<file path="src/rtl/regfile_pkg.sv">
// rtl/regfile_pkg.sv - shared types and constants for the parametrised register file
package regfile_pkg;

    typedef enum logic {
        SWEEP = 1'b0,
        IDLE  = 1'b1
    } state_t;

    localparam int DEFAULT_WIDTH = 32;
    localparam int DEFAULT_DEPTH = 16;
    localparam int BA_ZERO_SEL   = 0;

endpackage

</file>
<file path="src/rtl/regfile_sweep_ctrl.sv">
// rtl/regfile_sweep_ctrl.sv - post-reset clear sweep: walks every entry once through the write port
module regfile_sweep_ctrl
    import regfile_pkg::*;
#(
    parameter int DEPTH = DEFAULT_DEPTH,
    parameter int AW    = $clog2(DEPTH)
) (
    input  logic          clk,
    input  logic          clr,
    output logic          sweep_we,
    output logic [AW-1:0] sweep_addr,
    output logic          ready
);

    localparam logic [AW-1:0] LAST = AW'(DEPTH - 1);

    state_t        state;
    logic [AW-1:0] idx;

    always_ff @(posedge clk) begin
        if (clr) begin
            state <= SWEEP;
            idx   <= '0;
            ready <= 1'b0;
        end else if (state == SWEEP) begin
            if (idx == LAST) begin
                state <= IDLE;
                idx   <= '0;
                ready <= 1'b1;
            end else begin
                idx <= idx + 1'b1;
            end
        end
    end

    // A reset edge must leave the array untouched, so the clear write is masked by clr.
    assign sweep_we   = (state == SWEEP) && !clr;
    assign sweep_addr = idx;

endmodule

</file>
<file path="src/rtl/regfile_nx_w.sv">
// rtl/regfile_nx_w.sv - WIDTH x DEPTH register file, one write port, two registered read ports with bypass
module regfile_nx_w
    import regfile_pkg::*;
#(
    parameter int WIDTH   = DEFAULT_WIDTH,
    parameter int DEPTH   = DEFAULT_DEPTH,
    parameter int AW      = $clog2(DEPTH),
    parameter int BA_GATE = 1
) (
    input  logic             in_clk,
    input  logic             in_clr,
    input  logic [WIDTH-1:0] in_Cdata,
    input  logic [AW-1:0]    in_Cselect,
    input  logic             in_write,
    input  logic [AW-1:0]    in_Aselect,
    input  logic [AW-1:0]    in_Bselect,
    input  logic             in_read,
    input  logic             in_BAout,
    output logic [WIDTH-1:0] out_Adata,
    output logic [WIDTH-1:0] out_Bdata,
    output logic             out_valid,
    output logic             out_ready
);

    localparam logic [AW:0] DEPTH_LIM = (AW + 1)'(DEPTH);

    logic [WIDTH-1:0] mem [DEPTH];
    logic             sweep_we;
    logic [AW-1:0]    sweep_addr;
    logic             ready;
    logic             c_ok;
    logic             a_in, b_in, a_gate;
    logic [WIDTH-1:0] a_next, b_next;

    regfile_sweep_ctrl #(.DEPTH(DEPTH), .AW(AW)) u_sweep (
        .clk        (in_clk),
        .clr        (in_clr),
        .sweep_we   (sweep_we),
        .sweep_addr (sweep_addr),
        .ready      (ready)
    );

    assign c_ok   = ready && !in_clr && in_write && ({1'b0, in_Cselect} < DEPTH_LIM);
    assign a_in   = {1'b0, in_Aselect} < DEPTH_LIM;
    assign b_in   = {1'b0, in_Bselect} < DEPTH_LIM;
    assign a_gate = (BA_GATE != 0) && in_BAout && (in_Aselect == AW'(BA_ZERO_SEL));

    always_ff @(posedge in_clk) begin
        if (sweep_we) begin
            mem[sweep_addr] <= '0;
        end else if (c_ok) begin
            mem[in_Cselect] <= in_Cdata;
        end
    end

    // Write-first bypass; the base-address gate wins over it on port A.
    always_comb begin
        a_next = '0;
        b_next = '0;
        if (a_in && !a_gate) begin
            a_next = (c_ok && in_Aselect == in_Cselect) ? in_Cdata : mem[in_Aselect];
        end
        if (b_in) begin
            b_next = (c_ok && in_Bselect == in_Cselect) ? in_Cdata : mem[in_Bselect];
        end
    end

    always_ff @(posedge in_clk) begin
        if (in_clr) begin
            out_Adata <= '0;
            out_Bdata <= '0;
            out_valid <= 1'b0;
        end else if (ready && in_read) begin
            out_Adata <= a_next;
            out_Bdata <= b_next;
            out_valid <= 1'b1;
        end else begin
            out_valid <= 1'b0;
        end
    end

    assign out_ready = ready;

endmodule

</file>
<file path="config.mk">
export PLATFORM = ihp-sg13g2
export DESIGN_NAME = regfile_nx_w
export DESIGN_NICKNAME = d
export VERILOG_FILES = /design/src/rtl/regfile_pkg.sv /design/src/rtl/regfile_sweep_ctrl.sv /design/src/rtl/regfile_nx_w.sv
export SDC_FILE = /design/constraint.sdc
export NUM_CORES = 1
export LEC_CHECK = 0
export BUFFER_PORTS_ARGS = -buffer_cell sg13g2_buf_2
export CAP_MARGIN = 20
export CORE_ASPECT_RATIO = 1.2
export CORE_MARGIN = 30
export CORE_UTILIZATION = 40
export DETAILED_ROUTE_END_ITERATION = 7
export MAX_ROUTING_LAYER = Metal4
export SLEW_MARGIN = 10
export SYNTH_ARGS = -nofsm -noshare
export SYNTH_HDL_FRONTEND = slang
export SYNTH_SLANG_ARGS = --single-unit
</file>
<file path="constraint.sdc">
create_clock -name in_clk -period 5.06 [get_ports in_clk]
set_clock_uncertainty 0.1 [all_clocks]
set_input_delay 0 -clock in_clk [delete_from_list [all_inputs] [get_ports in_clk]]
set_output_delay 0 -clock in_clk [all_outputs]
set_load 0.03 [all_outputs]
</file>
==> reports/results.txt, run 1 <==
RR Startpoint - u_sweep.ready
yosys warns - 1
gr usage total - 12.35%
filler cell count - 7853
first-pass GRT wire length - 194200 um
post-detail-place hpwl - 100900 um
Comb power frac - 4.8%
WS Path Type - flip-flop to flip-flop
Worst VDD drop - 2.817 mV
Tap Cells - 0
Leak - 5163 nW
sw frac - 15.53%
# Post-CTS Setup Buffers - 0
clock buffer depth - 3
antenna cells - 0
# clock sinks - 583
flop and latch count out of synthesis - 583
Synth area leader - dfrbpq_1
Reg power frac - 56.8%
TritonCTS clock tree - built
crit path launch - u_sweep.ready
Mapped Area - 57240 um^2
max-cap violation count - 0
vias in the first global route - 22730
Clock Tree Root - buf_16
placed cells - 3067
Max Fanout on Critical Path - 8
failing checks - fanout limit
critical path arrival - 3.11 ns
share of the synthesized area in the top cell type - 49.90%
Pint - 9.299 mW
initial antenna violation count - 0
Core Area - 142000 um^2
FF-to-FF setup slack - 2.07 ns
Final min period - 2.994 ns
WL/cell - 41.96 um
Initial Utilization - 40.31%
GR Overflow Total - 0
Slew Viols, Final - 0
H-tree depth - 4
synth top area cells - dfrbpq_1 50%, mux2_1 20%, mux4_1 13%
Area growth, synth to finish - 15.73%
Vias/cell - 6.740
final setup fails - 0
Reg-to-Reg End - mem[0][4]
share of layout cells above drive strength 1 - 7.127%
io pins - 115
1st-pass router iterations - 5
worst-margin pin slew - 0.9802 ns
pin count of the biggest net entering global routing - 17
sequential-to-total area share from yosys stat - 49.90%
Clk pwr share - 38.5%
via count - 21560
WL final - 134200 um
WHS Path Cells - 4
CTS buffer count - 90
Worst slew margin - 60.91%
ys flop type - dfrbpq_1
Register-to-Register Path Depth - 7
RSZ-0062 raised after global routing - no
initial drt markers - 1310
Post-Syn Area per Cell - 24.45 um^2
Non-Filler Instances - 3199
Setup crit end kind - flip-flop
worst hold start - in_Cselect[2]
Hold Crit Endpoint - mem[3][20]
Max Clk Rate - 334.0 MHz
CP required - 5.18 ns
gpl congestion - 0.6005
Mapped Cells - 2341
Hold Path Class - input port to flip-flop
Die Area - 192300 um^2
startpoint types - flip-flop
die height - 474.4 um
Clk pin slew, worst setup/hold paths - 0.02 ns
final worst-path cycle share - 59.17%
I/O Buffers - 114
post_cts resized - 0
# rows - 109
pwr dens - 166.3 nW/um^2
Fin Setup TNS - 0 ns
Routed Antenna Nets - 0
pins over their fanout limit - 1
Die W - 405.3 um
# nets final - 3242
Final Hold Vio Count - 0
Yosys cell types - 37
Net Switching - 1.711 mW
Residual DRC - 0
worst skew pair latency - 0.34 ns
status - finished with violations
[layout make-up]
cell class | instances | area (um^2) | area share (%)
Sequential cell | 583 | 28560 | 43.11
Inverter | 3 | 19.96 | 0.03013
Tie cell | 583 | 4231 | 6.387
Multi-Input combinational cell | 1468 | 25130 | 37.93
Clock buffer | 97 | 4400 | 6.642
Timing Repair Buffer | 464 | 3903 | 5.891
Clock inverter | 1 | 5.443 | 0.008217
[registers in the layout (all words and copies together), names as in the netlist]
signal	cells
mem	512
u_sweep.ready	1
out_Bdata	32
out_Adata	32
out_valid	1
u_sweep.state	1
u_sweep.sweep_addr	4
[cell usage after synthesis (all sizes together), types with 8 or more instances]
cell / n
a21oi: 8
a22oi: 90
and2: 97
buf: 286
dfrbpq: 583
mux2: 641
mux4: 192
nand2: 74
nand3: 79
nand3b: 40
nand4: 35
nor2: 10
nor2b: 40
nor4: 33
o21ai: 98
xnor2: 8
[metrics by stage]
stage	total power, mW	util, %	hold slack (ns)	setup slack [ns]	cell area [um^2]
global route	11.22	46.65	0.03771	1.950	66250
global placement	6.798	43.16	0.08676	2.257	61290
finish	11.02	46.65	0.09435	2.066	66250
floorplan	6.701	-	0.02736	3.341	61470
CTS	11.01	46.65	0.03763	2.153	66250
detailed placement	6.800	43.16	0.09624	2.176	61290
[worst max path at each step]
stage / end
after floorplan: mem[3][29]
after global placement: mem[0][7]
after detailed placement: mem[5][11]
after CTS: mem[5][4]
after global routing: mem[0][4]
final: mem[0][4]
[layout by cell type (no fill, tap or decap), drive strengths merged, types with 35 or more instances in the layout]
cell / instances
a22oi: 90
and2: 97
buf: 527
dfrbpq: 583
mux2: 641
mux4: 192
nand2: 74
nand3: 79
nand3b: 40
nand4: 35
nor2b: 40
o21ai: 98
tiehi: 583
[metal layers]
metal   GRT usage, %  routed length, um
Metal4        0.5102               4928
Metal2         22.47              72460
Metal5             -                  0
Metal3         13.71              56850
[worst max-delay path, cell delays in order (launching register included)]
cell,delay (ns)
dfrbpq_1,0.25
nand3b_1,0.26
o21ai_1,0.36
nand4_1,0.19
nor3_1,0.77
buf_1,0.50
buf_1,0.24
mux2_1,0.19
[timing repair]
action | CTS | global route
endpoints found under the setup margin | 0 | 0
hold buffers | 34 | 0
endpoints found under the hold margin | 265 | 0
[kinds of logic (layout without fill, tap and decap cells)]
kind of cell	after synthesis	count (layout)	share of synthesized area (%)
buffers and inverters	289	565	6.200
and+or+nand+nor	422	422	6.964
AOI/OAI and AO/OA	202	202	3.541
DFF	583	583	49.90
xor gates and xnor gates	11	11	0.2789
muxes	833	833	33.11
other	1	583	0.01268
[power groups by stage]
stage	combinational, mW	sequential (mW)	clock, mW
after CTS	0.513	6.25	4.25
after global placement	0.493	6.30	0
final	0.524	6.25	4.24
after global routing	0.554	6.25	4.42
after floorplan	0.398	6.30	0
after detailed placement	0.495	6.30	0
No activity file was read; power rests on OpenSTA's default activity.
==> run 2: changes to the inputs <==
clock period = 2.5 ns   (was 5.06 ns; I/O delays follow)
==> run 2 against run 1 <==
The flow still finishes with violations (fanout limit). Global-route usage about the same. Worst hold slack worse by 0.013 ns. Via count up 1.3%. Die area unchanged. Routed wire length up 0.57%. Total power up 100%. Setup slack worse by 1.9 ns. Register-to-register slack worse by 1.9 ns. Sequential share of layout area down 0.61 points. Final area up 1.4%. Highest routed layer unchanged. First-iteration DRC count up 1.5%. Count of clock-buffer cells in the layout unchanged.
==> reports/results.txt, run 2 (synthesis gave the netlist of run 1 again) <==
max-cap violation count - 0
Final Hold Vio Count - 0
vias in the first global route - 22640
biggest regs - mem (512), out_Adata (32), out_Bdata (32)
RSZ-0062 raised after global routing - no
startpoint types - flip-flop
Slowest-stage cell, CP - nand3_1
Leak - 5113 nW
die height - 474.4 um
Net Switching - 3.455 mW
Setup crit end kind - flip-flop
via count - 21840
Non-Filler Instances - 3277
Die W - 405.3 um
Place WS - 0.1454 ns
WL final - 135000 um
critical path arrival - 2.50 ns
gr usage total - 12.33%
# rows - 109
most frequent cells in the layout - 639 x mux2_1, 583 x dfrbpq_1, 583 x tiehi, 319 x buf_1, 192 x mux4_1
initial antenna violation count - 2
worst-margin pin slew - 0.6392 ns
critical path's top delay family - simple AND/OR/NAND/NOR gates
gpl congestion - 0.6016
Worst VDD drop - 12.93 mV
# nets final - 3319
pin count of the biggest net entering global routing - 17
Final Cell Area - 67200 um^2
post-detail-place hpwl - 102400 um
Comb power frac - 4.9%
final setup fails - 0
Placed Area - 62190 um^2
Clock Tree Root - buf_16
status - finished with violations
post_cts resized - 0
pins over their fanout limit - 2
Area growth, synth to finish - 17.40%
share of layout cells above drive strength 1 - 8.974%
WS Path Type - flip-flop to flip-flop
Max Fanout on Critical Path - 8
commonest non-fill, non-tap cell in the layout - mux2_1
Fin Setup TNS - 0 ns
clock buffer depth - 3
first-pass GRT wire length - 193400 um
CP bufs+invs - 2
TritonCTS clock tree - built
Slew Viols, Final - 0
fin util - 47.33%
I/O Buffers - 114
CTS buffer count - 90
initial drt markers - 1329
Hold Slack - 0.08153 ns
failing checks - fanout limit
Vias/cell - 6.664
WL/cell - 41.20 um
Initial Utilization - 40.31%
placed cells - 3141
Reg power frac - 56.8%
Max Clk Rate - 421.8 MHz
Final min period - 2.371 ns
# clock sinks - 583
overall power - 22.30 mW
io pins - 115
Tap Cells - 0
GR Overflow Total - 0
post-route setup slack - 0.1291 ns
Routed Antenna Nets - 0
CP required - 2.63 ns
Residual DRC - 0
Hold Path Class - input port to flip-flop
1st-pass router iterations - 5
worst-path cell chain - nand3b_1, o21ai_1, and3_1, nand3_1, buf_4, buf_2, mux2_1
Largest Register - mem
max reg flops - 512
sw frac - 15.49%
H-tree depth - 4
Core Area - 142000 um^2
Pint - 18.84 mW
crit-path max cell delay - 0.41 ns
Worst slew margin - 74.51%
pwr dens - 331.9 nW/um^2
Die Area - 192300 um^2
worst skew pair latency - 0.34 ns
Clk pin slew, worst setup/hold paths - 0.03 ns
final worst-path cycle share - 94.83%
Clk pwr share - 38.4%
[run 2: changes by cell type in the layout (fill, tap and decap cells not counted), sizes merged]
| cell | change |
|---|---|
| buf | +77 |
| antennanp | +1 |
[run 2: area by class of cell]
type                    count  area [um^2]
fillers                  7840        74800
flip-flops and latches    583        28560
multi-input cells        1468        25130
repair buffers            541         4855
clock buffers              97         4400
tie cells                 583         4231
inverters                   3        19.96
clock inverters             1        5.443
diodes                      1        5.443
[run 2: final timing paths]
kind                            depth (start not counted)  slack [ns]            end           from
worst max-delay path                                    7        0.13     mem[13][1]  u_sweep.ready
worst max register to register                          7        0.13     mem[13][1]  u_sweep.ready
worst min-delay path                                    5        0.08  out_Adata[19]       in_BAout
worst min register to register                          2        0.18  out_Adata[13]  out_Adata[13]
[run 2: timing repair]
item,CTS,global route
setup endpoints to repair,0,2
setup buffers,0,3
hold buffers,34,0
hold endpoints to repair,332,0
[run 2: power by group through the flow]
stage	clock [mW]	sequential, mW	combinational [mW]
after detailed placement	0	12.8	1.03
after global placement	0	12.8	1.03
after CTS	8.58	12.7	1.07
after floorplan	0	12.8	0.805
after global routing	8.91	12.7	1.15
final	8.56	12.7	1.09
[run 2: tightest hold or removal path, delay by kind of cell]
family | cells | cell delay (ns)
AOI/OAI and AO/OA | 2 | 0.13
buffers and inverters | 1 | 0.08
and+or+nand+nor | 2 | 0.27
[run 2: metal layers]
layer	up-vias	routed length, um	track usage [%]
Metal1	10670	-	-
Metal2	10460	72270	22.50
Metal3	708	56230	13.44
Metal4	0	6502	0.7740
Metal5	-	0	-
==> run 3: changes to the inputs <==
==> constraint.sdc (replaced) <==
create_clock -name in_clk -period 2.7 [get_ports in_clk]
set_clock_uncertainty 0.1 [all_clocks]
set_input_delay 0 -clock in_clk [delete_from_list [all_inputs] [get_ports in_clk]]
set_output_delay 0 -clock in_clk [all_outputs]
set_load 0.01 [all_outputs]
==> run 3 against run 2 <==
Die area unchanged. Via count is 0.93% higher. Total power shrank 7.4%. Core utilization decreased by 0.21 points. The flow still finishes with violations (fanout limit). Sequential cell count is the same. Setup slack gained 0.074 ns. Maximum frequency down 5.0%. Routed wire length up 0.60%. Highest routed layer unchanged. Critical endpoint is now mem[4][28]. Critical path depth rose by 1. Sequential power down 8%. First-iteration DRC count up 6.2%. Final area fell by 0.45%.
==> reports/results.txt, run 3 (synthesis gave the netlist of run 1 again) <==
Reg power frac - 56.8%
worst skew pair latency - 0.34 ns
WL/cell - 41.59 um
critical path arrival - 2.61 ns
Max Fanout on Critical Path - 8
Place WS - 0.2800 ns
Comb power frac - 4.8%
biggest regs - mem (512), out_Adata (32), out_Bdata (32)
share of layout cells above drive strength 1 - 8.584%
TritonCTS clock tree - built
# rows - 109
vias in the first global route - 22660
WS Path Type - flip-flop to flip-flop
Largest Register - mem
Clk pin slew, worst setup/hold paths - 0.03 ns
Worst slew margin - 66.12%
Area growth, synth to finish - 16.87%
# nets final - 3305
CP required - 2.81 ns
via count - 22040
# Post-CTS Setup Buffers - 0
crit-path max cell delay - 0.51 ns
Hold Path Class - input port to flip-flop
failing checks - fanout limit
Setup crit end kind - flip-flop
Final Cell Area - 66900 um^2
Die Area - 192300 um^2
Core Area - 142000 um^2
Slowest-stage cell, CP - nand3b_1
clock buffer depth - 3
Worst VDD drop - 6.825 mV
Net Switching - 3.202 mW
Vias/cell - 6.749
Slew Viols, Final - 0
Placed Area - 61900 um^2
I/O Buffers - 114
gr usage total - 12.46%
worst-margin pin slew - 0.8494 ns
CTS buffer count - 90
Final min period - 2.496 ns
Die W - 405.3 um
final setup fails - 0
status - finished with violations
post_cts resized - 0
initial drt markers - 1412
GR Overflow Total - 0
Pint - 17.44 mW
gpl congestion - 0.6126
max reg flops - 512
Routed Antenna Nets - 0
Tap Cells - 0
Leak - 5130 nW
WL final - 135800 um
Residual DRC - 0
Clk pwr share - 38.4%
pin count of the biggest net entering global routing - 17
pins over their fanout limit - 2
H-tree depth - 4
max-cap violation count - 0
Clock Tree Root - buf_16
# clock sinks - 583
Initial Utilization - 40.31%
io pins - 115
worst-path cell chain - nand3b_1, nor2_2, mux2_1, buf_1, buf_1, nand3b_1, buf_2, mux2_1
final worst-path cycle share - 92.46%
1st-pass router iterations - 5
RSZ-0062 raised after global routing - no
startpoint types - flip-flop
Max Clk Rate - 400.6 MHz
sw frac - 15.51%
filler cell count - 7839
initial antenna violation count - 2
post-detail-place hpwl - 103200 um
first-pass GRT wire length - 194700 um
pwr dens - 308.6 nW/um^2
Final Hold Vio Count - 0
most frequent cells in the layout - 639 x mux2_1, 583 x dfrbpq_1, 583 x tiehi, 318 x buf_1, 192 x mux4_1
die height - 474.4 um
post-route setup slack - 0.2036 ns
Fin Setup TNS - 0 ns
commonest non-fill, non-tap cell in the layout - mux2_1
run 3: cell types whose count changed in the layout (fill, tap and decap cells not counted), sizes merged:
cell,previous run,this run
buf,604,589
dlygate4sd3,34,35
antennanp,1,4
run 3: repair_timing:
| item | CTS | global route |
|---|---|---|
| hold buffers | 35 | 0 |
| setup endpoints to repair | 0 | 0 |
| endpoints found under the hold margin | 310 | 0 |
run 3: routing by layer:
| metal | wire length (um) | vias to the layer above | track usage, % |
|---|---|---|---|
| Metal5 | 0 | - | - |
| Metal4 | 7491 | 0 | 0.8917 |
| Metal3 | 55870 | 782 | 13.46 |
| Metal2 | 72450 | 10600 | 22.77 |
| Metal1 | - | 10670 | - |
run 3: final cells by class:
class | instances | area [um^2] | area share [%]
flip-flops and latches | 583 | 28560 | 42.69
multi-input cells | 1468 | 25130 | 37.56
repair buffers | 527 | 4536 | 6.780
clock buffers | 97 | 4400 | 6.577
tie cells | 583 | 4231 | 6.325
diodes | 4 | 21.77 | 0.03254
inverters | 3 | 19.96 | 0.02983
clock inverters | 1 | 5.443 | 0.008136
run 3: power groups by stage:
stage	combinational (mW)	sequential [mW]	clock, mW
final	0.999	11.7	7.93
after global routing	1.06	11.7	8.26
after CTS	0.981	11.7	7.96
after detailed placement	0.947	11.8	0
after global placement	0.942	11.8	0
after floorplan	0.746	11.8	0
run 3: critical path, delay by kind of cell (launching register included):
kind,cells,cell delay [ns]
flip-flops,1,0.26
AND/OR/NAND/NOR,3,0.97
buffers and inverters,3,0.61
multiplexers,2,0.43
run 3: worst paths after layout:
kind	end	depth (start not counted)	startpoint	slack, ns
setup / recovery	mem[4][28]	8	u_sweep.ready	0.20
hold reg to reg	out_Adata[12]	2	out_Adata[12]	0.18
hold / removal	mem[3][16]	5	in_write	0.07
setup reg to reg	mem[4][28]	8	u_sweep.ready	0.20
run 3: through the flow:
stage	power, mW	std cells	hold WS [ns]	util [%]
CTS	20.66	3262	0.008142	47.10
global route	21.04	3262	0.01313	47.10
finish	20.64	3266	0.06704	47.11
floorplan	12.56	2923	0.02736	-
detailed placement	12.76	3129	0.1179	43.59
global placement	12.76	3129	0.1144	43.59
